===== src/rtl/spawn_stream_arbiter_pkg.sv =====
// Shared helpers for the spawn notification stream arbiter.
// Only width helpers live here; protocol constants stay elsewhere.
package spawn_stream_arbiter_pkg;

  function automatic int id_width(input int n);
    return (n > 1) ? $clog2(n) : 1;
  endfunction

endpackage


===== src/rtl/spawn_stream_arbiter_rr_picker.sv =====
// Rotated first-one search: lowest requester strictly after i_last,
// wrapping modulo NUM_IN.
module spawn_stream_arbiter_rr_picker
  import spawn_stream_arbiter_pkg::*;
#(
  parameter int NUM_IN = 4,
  parameter int ID_W   = id_width(NUM_IN)
) (
  input  logic [NUM_IN-1:0] i_req,
  input  logic [ID_W-1:0]   i_last,
  output logic              o_any,
  output logic [ID_W-1:0]   o_idx
);

  logic [ID_W-1:0]   w_start;
  logic [ID_W-1:0]   w_off;
  logic [NUM_IN-1:0] w_rot;
  logic [ID_W:0]     w_sum;

  assign o_any   = |i_req;
  assign w_start = (i_last >= ID_W'(NUM_IN - 1)) ? '0
                 : i_last + ID_W'(1);

  // Bit j of w_rot is request (w_start + j) mod NUM_IN.
  assign w_rot = NUM_IN'({i_req, i_req} >> w_start);

  always_comb begin
    w_off = '0;
    for (int j = NUM_IN - 1; j >= 0; j--) begin
      if (w_rot[j]) w_off = ID_W'(j);
    end
  end

  assign w_sum = {1'b0, w_start} + {1'b0, w_off};
  assign o_idx = (w_sum >= (ID_W+1)'(NUM_IN))
               ? ID_W'(w_sum - (ID_W+1)'(NUM_IN))
               : w_sum[ID_W-1:0];

endmodule


===== src/rtl/spawn_stream_arbiter.sv =====
// Packet-atomic round-robin merge of NUM_IN AXI-Stream sources
// onto the single taskwait/notification stream.
module spawn_stream_arbiter
  import spawn_stream_arbiter_pkg::*;
#(
  parameter  int NUM_IN = 4,
  parameter  int DATA_W = 64,
  localparam int ID_W   = id_width(NUM_IN)
) (
  input  logic                     clk,
  input  logic                     rst,
  input  logic [NUM_IN*DATA_W-1:0] inStream_TDATA,
  input  logic [NUM_IN-1:0]        inStream_TVALID,
  input  logic [NUM_IN-1:0]        inStream_TLAST,
  output logic [NUM_IN-1:0]        inStream_TREADY,
  output logic [DATA_W-1:0]        outStream_TDATA,
  output logic                     outStream_TVALID,
  output logic                     outStream_TLAST,
  output logic [ID_W-1:0]          outStream_TID,
  input  logic                     outStream_TREADY,
  output logic                     busy
);

  typedef enum logic {
    IDLE   = 1'b0,
    LOCKED = 1'b1
  } state_t;

  state_t          r_state;
  state_t          w_state_nxt;
  logic [ID_W-1:0] r_grant;
  logic [ID_W-1:0] r_last;
  logic [ID_W-1:0] w_grant_nxt;
  logic [ID_W-1:0] w_last_nxt;
  logic [ID_W-1:0] w_pick;
  logic            w_any;
  logic            w_valid;
  logic            w_tlast;
  logic [DATA_W-1:0] w_data [NUM_IN];

  for (genvar i = 0; i < NUM_IN; i++) begin : g_unpack
    assign w_data[i] = inStream_TDATA[i*DATA_W +: DATA_W];
  end

  spawn_stream_arbiter_rr_picker #(
    .NUM_IN (NUM_IN),
    .ID_W   (ID_W)
  ) u_picker (
    .i_req  (inStream_TVALID),
    .i_last (r_last),
    .o_any  (w_any),
    .o_idx  (w_pick)
  );

  assign w_valid = inStream_TVALID[r_grant];
  assign w_tlast = inStream_TLAST[r_grant];

  always_comb begin
    w_state_nxt      = r_state;
    w_grant_nxt      = r_grant;
    w_last_nxt       = r_last;
    outStream_TDATA  = '0;
    outStream_TVALID = 1'b0;
    outStream_TLAST  = 1'b0;
    outStream_TID    = r_last;
    inStream_TREADY  = '0;
    busy             = 1'b0;
    unique case (r_state)
      IDLE: begin
        if (w_any) begin
          w_state_nxt = LOCKED;
          w_grant_nxt = w_pick;
          w_last_nxt  = w_pick;
        end
      end
      LOCKED: begin
        busy             = 1'b1;
        outStream_TDATA  = w_data[r_grant];
        outStream_TVALID = w_valid;
        outStream_TLAST  = w_tlast;
        outStream_TID    = r_grant;
        inStream_TREADY[r_grant] = outStream_TREADY;
        // Lock holds through source stalls until the last beat moves.
        if (w_valid && outStream_TREADY && w_tlast) begin
          w_state_nxt = IDLE;
        end
      end
    endcase
  end

  always_ff @(posedge clk or posedge rst) begin
    if (rst) begin
      r_state <= IDLE;
      r_grant <= '0;
      r_last  <= ID_W'(NUM_IN - 1);
    end else begin
      r_state <= w_state_nxt;
      r_grant <= w_grant_nxt;
      r_last  <= w_last_nxt;
    end
  end

endmodule


===== config.mk =====
export PLATFORM = asap7
export DESIGN_NAME = spawn_stream_arbiter
export DESIGN_NICKNAME = d
export VERILOG_FILES = /design/src/rtl/spawn_stream_arbiter_pkg.sv /design/src/rtl/spawn_stream_arbiter_rr_picker.sv /design/src/rtl/spawn_stream_arbiter.sv
export SDC_FILE = /design/constraint.sdc
export NUM_CORES = 1
export LEC_CHECK = 0
export BUFFER_PORTS_ARGS = -buffer_cell BUFx4_ASAP7_75t_R
export CAP_MARGIN = 40
export CELL_PAD_IN_SITES_DETAIL_PLACEMENT = 0
export CELL_PAD_IN_SITES_GLOBAL_PLACEMENT = 1
export CORE_ASPECT_RATIO = 0.75
export CORE_MARGIN = 0.75
export CORE_UTILIZATION = 24
export CORNER = BC
export CTS_CLUSTER_SIZE = 40
export DETAILED_ROUTE_END_ITERATION = 8
export MAX_ROUTING_LAYER = M5
export PLACE_DENSITY_LB_ADDON = 0.1
export SYNTH_ARGS = -nofsm -noshare
export SYNTH_HDL_FRONTEND = slang
export SYNTH_SLANG_ARGS = --single-unit

===== constraint.sdc =====
# times in ps, capacitances in fF
create_clock -name clk -period 170 [get_ports clk]
set_clock_uncertainty 10 [all_clocks]
set_input_delay 8.5 -clock clk [delete_from_list [all_inputs] [get_ports clk]]
set_output_delay 8.5 -clock clk [all_outputs]
set_load 1 [all_outputs]

# Yosys cells after proc, flatten, opt, wreduce, memory -nomap -nowiden
# Index checks and enable logic that the tools add are counted.
[word_totals]
register_bits = 5
latch_bits = 0
ram_bits = 0
in_bits = 267
mem_count = 0
rom_bits = 0
[op_classes]
n_mul = 0
n_bitwise = 3
add_sub_neg = 3
n_reduce_logical = 5
n_div = 0
n_mux = 24
shift = 1
n_eq_ne = 0
n_lt_le_gt_ge = 5
[ops]
columns = ["cell", "n"]
rows = [
  ["$mux 64", 3],
  ["$bmux 64 s2", 1],
  ["$mux 2", 7],
  ["$mux 1", 8],
  ["$shr 8x2->4", 1],
  ["$ge 3x3->1 const B", 2],
  ["$and 4x4->4", 1],
  ["$bmux 1 s2", 2],
  ["$mux 4", 1],
  ["$reduce_or 4->1", 1],
  ["$add 2x2->3", 1],
  ["$logic_and 1x1->1", 3],
  ["$lt 2x3->1 const B", 1],
  ["$not 2->3", 1],
  ["$add 2x1->2 const B", 1],
  ["$demux 1 s2", 1],
  ["$ge 2x1->1 const B", 1],
  ["$ge 2x2->1 const B", 1],
  ["$pmux 1 s2", 1],
  ["$reduce_and 2->1", 1],
  ["$sub 2x1->2 const B", 1],
  ["$not 1->1", 1],
]

# Logic depth before layout (Yosys ltp)
# Gate-level depths: netlist (run 1).
[logic_depth]
word_depth = 10
ltp_mapped = 6
mapped_depth_nobuf = 5

# Hierarchy
# A second synthesis (run 1) with hierarchy kept.
[unflattened]
cells_unflattened = 500
area_unflattened_um2 = 47.472
[by_module_without_submodules]
columns = ["module", "seq_area_each_um2", "cells_per_inst", "instances", "area_per_inst_um2"]
rows = [
  ["spawn_stream_arbiter", 1.895, 481, 1, 45.592],
  ["spawn_stream_arbiter_rr_picker", 0.000, 19, 1, 1.881],
]

# Worst setup path before layout (run 1)
# No wires, ideal clock.
[synth_path]
path_type = "flip-flop to output port"
from = "register r_grant[0]"
to = "output port outStream_TDATA[55]"
path_slack_ps = -10.0
t_required_ps = 151.5
stages_incl_launch_ff = 7
arrival_ps = 161.5
path_cell_list = "DFFASRHQNx1 > BUFx6f > BUFx4f > BUFx3 > AND2x2 > AO21x1 > OA211x2"
[synth_between]
elab_chain_len = 5
[synth_rtl]
columns = ["element", "line", "rtl"]
rows = [
  ["from (decl)", "spawn_stream_arbiter.sv:31", "logic [ID_W-1:0] r_grant;"],
  ["from (signal assigned)", "spawn_stream_arbiter.sv:98", "r_grant <= w_grant_nxt;"],
  ["$not 2->3 (not written as such)", "spawn_stream_arbiter.sv:78", "outStream_TDATA = w_data[r_grant];"],
  ["$bmux 64 s2", "spawn_stream_arbiter.sv:78", ""],
  ["$mux 64 (not written as such) (2 in series)", "spawn_stream_arbiter.sv:78", ""],
  ["$mux 64", "spawn_stream_arbiter.sv:68", "unique case (r_state)"],
  ["to (decl)", "spawn_stream_arbiter.sv:16", "output logic [DATA_W-1:0] outStream_TDATA,"],
]
# Every way passes these cells. The select of a mux whose other input is x is not followed.

# Worst setup path after layout (run 1)
[layout_path]
from = "register r_grant[0]"
to = "output port outStream_TDATA[21]"
# The elaborated chain is that of the path after synthesis.

==> flow_summary.toml, run 1 <==
[clock_tree]
max-clock-path-buffers = 2
cts-buffers-inserted = 3
tritoncts = "built"
clock_pin_slew_of_the_registers_on_the_worst_case_setup_and_hold_paths_ps = 8
htreeDepth = 1
insertion_delay_ps = 34
clock-sinks = 5
root_buffer = "BUFx4_ASAP7_75t_R"

[floorplan]
io_pins = 340
coreArea_sq_um = 192.5
rows = 44
floorplan.die_area_sq_um = 243.1
die-width_microns = 17.75
floorplan.initialDensity = 0.2471
die_height_microns = 13.69

[synth]
post_synth_instance_area_sq_um = 47.56
ys_seq_elements = 5
yosys.area.top_type = "AO21x1_ASAP7_75t_R"
synth_flop_cell = "DFFASRHQNx1_ASAP7_75t_R"
post_synth_inst_count = 506
post_synth_num_cell_types = 27
synth.top_cells.by_area = "AO21x1_ASAP7_75t_R 25%, AND2x2_ASAP7_75t_R 24%, OA211x2_ASAP7_75t_R 16%"
synth.top_cell.area_share = 0.2502
syn_area_per_cell_sq_um = 0.09399
ys.warnings.count = 1
proportion_of_synthesized_chip_area_in_sequential_cells = 0.03985
synth_async_sr_flop_share = 1.000

[power]
net-switching-power_mw = 1.513
maximum_vdd_drop_mv = 13.28
power_frac_clock = 0.016
power.switching_fraction = 0.3507
power_per_cell_area_nw_per_um2 = 48800
seq_power_share = 0.025
portion_of_total_power_attributed_to_combinational_logic = 0.959
p_leak_nw = 66.09
cell_int_power_mw = 2.802

[drt]
vias_after_detailed_routing = 6173
vias_per_instance = 6.588
pre_repair_dr_iteration_count = 5
drt_drc_violations_left = 0
drt_first_iter_violations = 91
detail_route.wl_per_cell_microns = 2.311
detail-route-antenna-nets = 0
route.final.wire_length_mm = 2.165

[run_status]
failed_checks = "negative setup slack"
status = "finished with violations"

[critical_path]
crit_arrival_ps = 218
critical_path.slowest_cell = "DFFASRHQNx1_ASAP7_75t_R"
worst-path-max-fanout = 30
r2r_end = "r_state$_DFF_PP0_"
cpPeakStageDelay_ps = 44
reg_to_reg_slack_setup_ps = -18
cp_data_required_time_ps = 152
critical_path.startpoint_type = "flop"
worstReg2RegStart = "r_grant[0]$_DFFE_PP0P_"
crit_buf_inv = 4
critical_path_cell_list = "BUFx6f > INVx5 > BUFx12f > AO21x1 > OR2x2 > OA211x2 > BUFx4"
criticalPathCategory = "reg -> out"
worst_setup_path_end_kind = "output pin"
reg2regPathDepth = 7
critical-path-top-delay-family = "buffers and inverters"

[place]
dp_cells = 912
io_buffers = 339
post-dp-hpwl_mm = 1.654
gpl.final_weighted_congestion = 0.6320

[cells_and_area]
final_cell_mix = "335 x BUFx4_ASAP7_75t_R, 136 x AO21x1_ASAP7_75t_R, 122 x AND2x2_ASAP7_75t_R"
final_core_utilization = 0.4595
layout-drive-gt1-share = 0.7833
final_common_cell = "BUFx4_ASAP7_75t_R"
flow.area_growth_from_synthesis_pct = 85.96
antenna_cells = 0
final_stage_net_count = 1117
count_of_non_filler_cells_in_the_finished_layout = 937

[sta]
fin_crit_ps = 236.4
finalHoldViolations = 0
worst_slack_ps = -66.44
min_period_over_period = 1.391
setup_viol_count_final = 77
max_freq_ghz = 4.229
timing_worst_slew_pin_value_ps = 49.21
finalHoldWorstSlack_ps = 0.8395
grt_setup_unrepaired = "true"
finalMaxSlewViolations = 0
worst_relative_slew_slack = 0.8462

[flow_run]
max_cap_viol_count = 0

[worst_hold_path]
min_path_type = "in -> async"

[grt]
grt.overflow.total = 0
grtUsageTotal = 0.1337
grt_pass1_vias = 6098
maximum_number_of_pins_on_one_net_before_global_route_repair = 38
wire_length_of_the_first_global_routing_pass_mm = 3.258
[per-layer routing]
layer	routed length, microns	global-route usage
M7	0	-
M5	223	0.05860
M4	271	0.05097
M2	822	0.2249
M3	848	0.1755
M6	0	-
[worst max path at each step]
stage                      startpoint             endpoint  slack, ps  cells past startpoint
6_report       r_grant[0]$_DFFE_PP0P_  outStream_TDATA[21]        -66                      7
3_3_place_gp   r_grant[0]$_DFFE_PP0P_  outStream_TDATA[54]        -32                      7
2_1_floorplan  r_grant[0]$_DFFE_PP0P_  outStream_TDATA[17]         -8                      6
4_1_cts        r_grant[0]$_DFFE_PP0P_  outStream_TDATA[23]        -63                      7
5_1_grt        r_grant[0]$_DFFE_PP0P_  outStream_TDATA[30]        -71                      7
3_5_place_dp   r_grant[0]$_DFFE_PP0P_  outStream_TDATA[52]        -35                      7
[cell type report]
| class | instances | area (sq um) |
|---|---|---|
| fill | 1097 | 104.0 |
| timing repair buffer | 389 | 41.61 |
| multi-input combinational | 434 | 41.14 |
| tap | 88 | 2.566 |
| sequential | 5 | 1.895 |
| inverter | 12 | 0.6269 |
| clock buffer | 4 | 0.3791 |
| tie | 5 | 0.2187 |
[state kept, by name, summed over array words and instances (netlist names)]
| signal | flops |
|---|---|
| r_state | 1 |
| r_last | 2 |
| r_grant | 2 |
[power groups by stage]
stage / Clock, mW / Sequential [mW] / Combinational, mW
after floorplan: 0 / 0.103 / 2.54
after global placement: 0 / 0.111 / 3.76
after detailed placement: 0 / 0.112 / 3.77
after CTS: 0.0679 / 0.108 / 4.02
after global routing: 0.0712 / 0.110 / 4.31
final: 0.0682 / 0.108 / 4.14
[worst min-delay path: stages]
cell	delay, ps
BUFx2_ASAP7_75t_R	10
BUFx4_ASAP7_75t_R	17
BUFx2_ASAP7_75t_R	13
INVx1_ASAP7_75t_R	16
[Yosys cell counts (all sizes together) (2+ instances only)]
cell type  number
AO21          136
AND2          131
OA211          67
OR2            66
BUF            54
INV            12
NAND2           6
AND3            5
DFFASRHQN       5
NOR2            4
OR3             4
OR4             3
AND4            2
AOI21           2
OA21            2
[stage by stage]
stage | worst slack (ps) | TNS (ps) | area, sq um | total power [mW]
after floorplan | -7.568 | -365.4 | 48.01 | 2.644
after global placement | -31.65 | -1793 | 83.69 | 3.875
after detailed placement | -34.89 | -1909 | 83.69 | 3.884
after CTS | -63.04 | -4139 | 86.69 | 4.197
after global routing | -71.46 | -4606 | 88.44 | 4.490
final | -66.44 | -4163 | 88.44 | 4.316
[repair_timing]
item / CTS / global route
cloned: 9 / 1
setup buffers: 5 / 5
resized for setup: 28 / 34
pin swaps: 0 / 11
hold buffers: 2 / 0
endpoints found under the hold margin: 5 / 0
setup endpoints to repair: 77 / 77
[cell families after synthesis]
kind of cell,synth area share
XOR/XNOR,0.007051
AO/OA/AOI/OAI,0.4365
AND/OR/NAND/NOR,0.4083
other,0.0009197
flip-flops,0.03985
buffers and inverters,0.1073
Note: power is estimated with default switching activity, not from simulation.
==> inputs of run 2 (changes only) <==
SETUP_SLACK_MARGIN = 40.0   (was unset)
==> run 2 against run 1 <==
  * The run still ends with negative setup slack unresolved
  * Setup slack got worse by 1.9 ps
  * Cell area grew 2.3%
  * Via count is 2.5% higher
  * Total power is 4.0% higher
  * Sequential power barely moved
  * Cell count is 1.3% higher
  * Combinational power grew 4%
  * Largest power group unchanged
==> flow_summary.toml, run 2 (synthesis gave the netlist of run 1 again) <==
[run_status]
status = "finished with violations"
failed_checks = "negative setup slack"

[drt]
route.final.wire_length_mm = 2.146
drt_first_iter_violations = 61
vias_per_instance = 6.665
detail-route-antenna-nets = 0
detail_route.wl_per_cell_microns = 2.261
drt_drc_violations_left = 0
pre_repair_dr_iteration_count = 4
vias_after_detailed_routing = 6325

[cells_and_area]
antenna_cells = 0
final_cell_mix = "328 x BUFx4_ASAP7_75t_R, 136 x AO21x1_ASAP7_75t_R, 122 x AND2x2_ASAP7_75t_R"
final_common_cell = "BUFx4_ASAP7_75t_R"
nFillCells = 1051
layout_top_registers = "r_grant: 2 flops, r_last: 2 flops, r_state: 1 flops"
multi_input_comb_area_sq_um = 41.04
final_area_sq_um = 90.51
seq_area_sq_um = 1.895
final_stage_net_count = 1129
layout-drive-gt1-share = 0.7851
flow.area_growth_from_synthesis_pct = 90.31

[critical_path]
crit_arrival_ps = 220
criticalPathCategory = "reg -> out"
crit_buf_inv = 3
worst-path-max-fanout = 12
cp_data_required_time_ps = 152
worst_setup_path_end_kind = "output pin"
critical_path.startpoint_type = "flop"
critical-path-top-delay-family = "buffers and inverters"
critical_path.slowest_cell = "DFFASRHQNx1_ASAP7_75t_R"
cpPeakStageDelay_ps = 48
critical_path_cell_list = "BUFx6f > BUFx12f > AND2x2 > AO21x1 > OR2x2 > OA211x2 > BUFx4"

[sta]
worst_slack_ps = -68.33
max_freq_ghz = 4.196
timing_worst_slew_pin_value_ps = 48.96
setup_tns_ps = -4443
setup_viol_count_final = 76
worst_relative_slew_slack = 0.8470
finalHoldViolations = 0
fin_crit_ps = 238.3
finalMaxSlewViolations = 0
grt_setup_unrepaired = "true"
min_period_over_period = 1.402

[power]
portion_of_total_power_attributed_to_combinational_logic = 0.961
p_leak_nw = 68.08
design_power_total_mw = 4.490
seq_power_share = 0.024
power_per_cell_area_nw_per_um2 = 49600
power.switching_fraction = 0.3454
power_frac_clock = 0.015
net-switching-power_mw = 1.551
maximum_vdd_drop_mv = 14.56
cell_int_power_mw = 2.939

[floorplan]
floorplan.initialDensity = 0.2471
rows = 44
floorplan.die_area_sq_um = 243.1
io_pins = 340
die-width_microns = 17.75
die_height_microns = 13.69
coreArea_sq_um = 192.5

[clock_tree]
clock-sinks = 5
cts-buffers-inserted = 3
clock_pin_slew_of_the_registers_on_the_worst_case_setup_and_hold_paths_ps = 8
tritoncts = "built"
htreeDepth = 1
max-clock-path-buffers = 2
root_buffer = "BUFx4_ASAP7_75t_R"
insertion_delay_ps = 34

[place]
io_buffers = 339
post-dp-hpwl_mm = 1.640
gpl.final_weighted_congestion = 0.6067
detailed_place.area_sq_um = 83.78

[flow_run]
max_cap_viol_count = 0

[grt]
grtUsageTotal = 0.1338
grt_pass1_vias = 6099
wire_length_of_the_first_global_routing_pass_mm = 3.247
maximum_number_of_pins_on_one_net_before_global_route_repair = 37
grt.overflow.total = 0

[worst_hold_path]
min_path_type = "in -> async"
run 2: final cells by class:
type,count,area share
Tap cell,88,0.02835
Timing Repair inverter,1,0.001128
Sequential cell,5,0.02094
Clock buffer,4,0.004188
Timing Repair Buffer,400,0.4826
Tie cell,5,0.002416
Multi-Input combinational cell,434,0.4534
Inverter,12,0.006927
run 2: per-layer routing:
| layer | routed length, microns | track usage |
|---|---|---|
| M2 | 778 | 0.2208 |
| M3 | 860 | 0.1802 |
| M4 | 269 | 0.04763 |
| M5 | 238 | 0.06092 |
| M6 | 0 | - |
| M7 | 0 | - |
run 2: repair_timing:
item | CTS | global route
setup endpoints to repair | 78 | 78
pin swaps | 3 | 4
gates resized for setup | 54 | 36
cloned | 12 | 3
hold buffers | 4 | 0
endpoints found under the hold margin | 5 | 0
setup buffers | 9 | 5
run 2: final timing paths:
| kind | slack (ps) | cells after the start | start | end |
|---|---|---|---|---|
| max | -68 | 7 | r_grant[0]$_DFFE_PP0P_ | outStream_TDATA[30] |
| min | 10 | 5 | rst | r_last[1]$_DFFE_PP1P_ |
| max reg2reg | -25 | 7 | r_grant[0]$_DFFE_PP0P_ | r_state$_DFF_PP0_ |
| min reg2reg | 56 | 2 | r_last[1]$_DFFE_PP1P_ | r_last[1]$_DFFE_PP1P_ |
| max in group asynchronous | 111 | 6 | rst | r_grant[0]$_DFFE_PP0P_ |
| min in group clk | 11 | 4 | inStream_TVALID[3] | r_grant[1]$_DFFE_PP0P_ |
run 2: worst min-delay path, delay by kind of cell:
family | cells | cell delay, ps
buffers and inverters | 5 | 62
run 2: power groups by stage:
stage	Sequential [mW]	Clock [mW]	Combinational [mW]
CTS	0.107	0.0682	4.20
detailed placement	0.112	0	3.78
global placement	0.112	0	3.78
finish	0.107	0.0676	4.32
global route	0.110	0.0716	4.49
floorplan	0.104	0	2.55
run 2: per-stage QoR:
step                      utilization  setup WS (ps)  hold WS (ps)  instances
after floorplan                     -         -7.568        -3.813        510
after global routing           0.4703         -75.48         10.17        949
after CTS                      0.4609         -65.40         9.659        941
after detailed placement       0.4353         -34.81         13.01        912
final                          0.4703         -68.33         9.773        949
after global placement         0.4353         -32.42         13.07        912
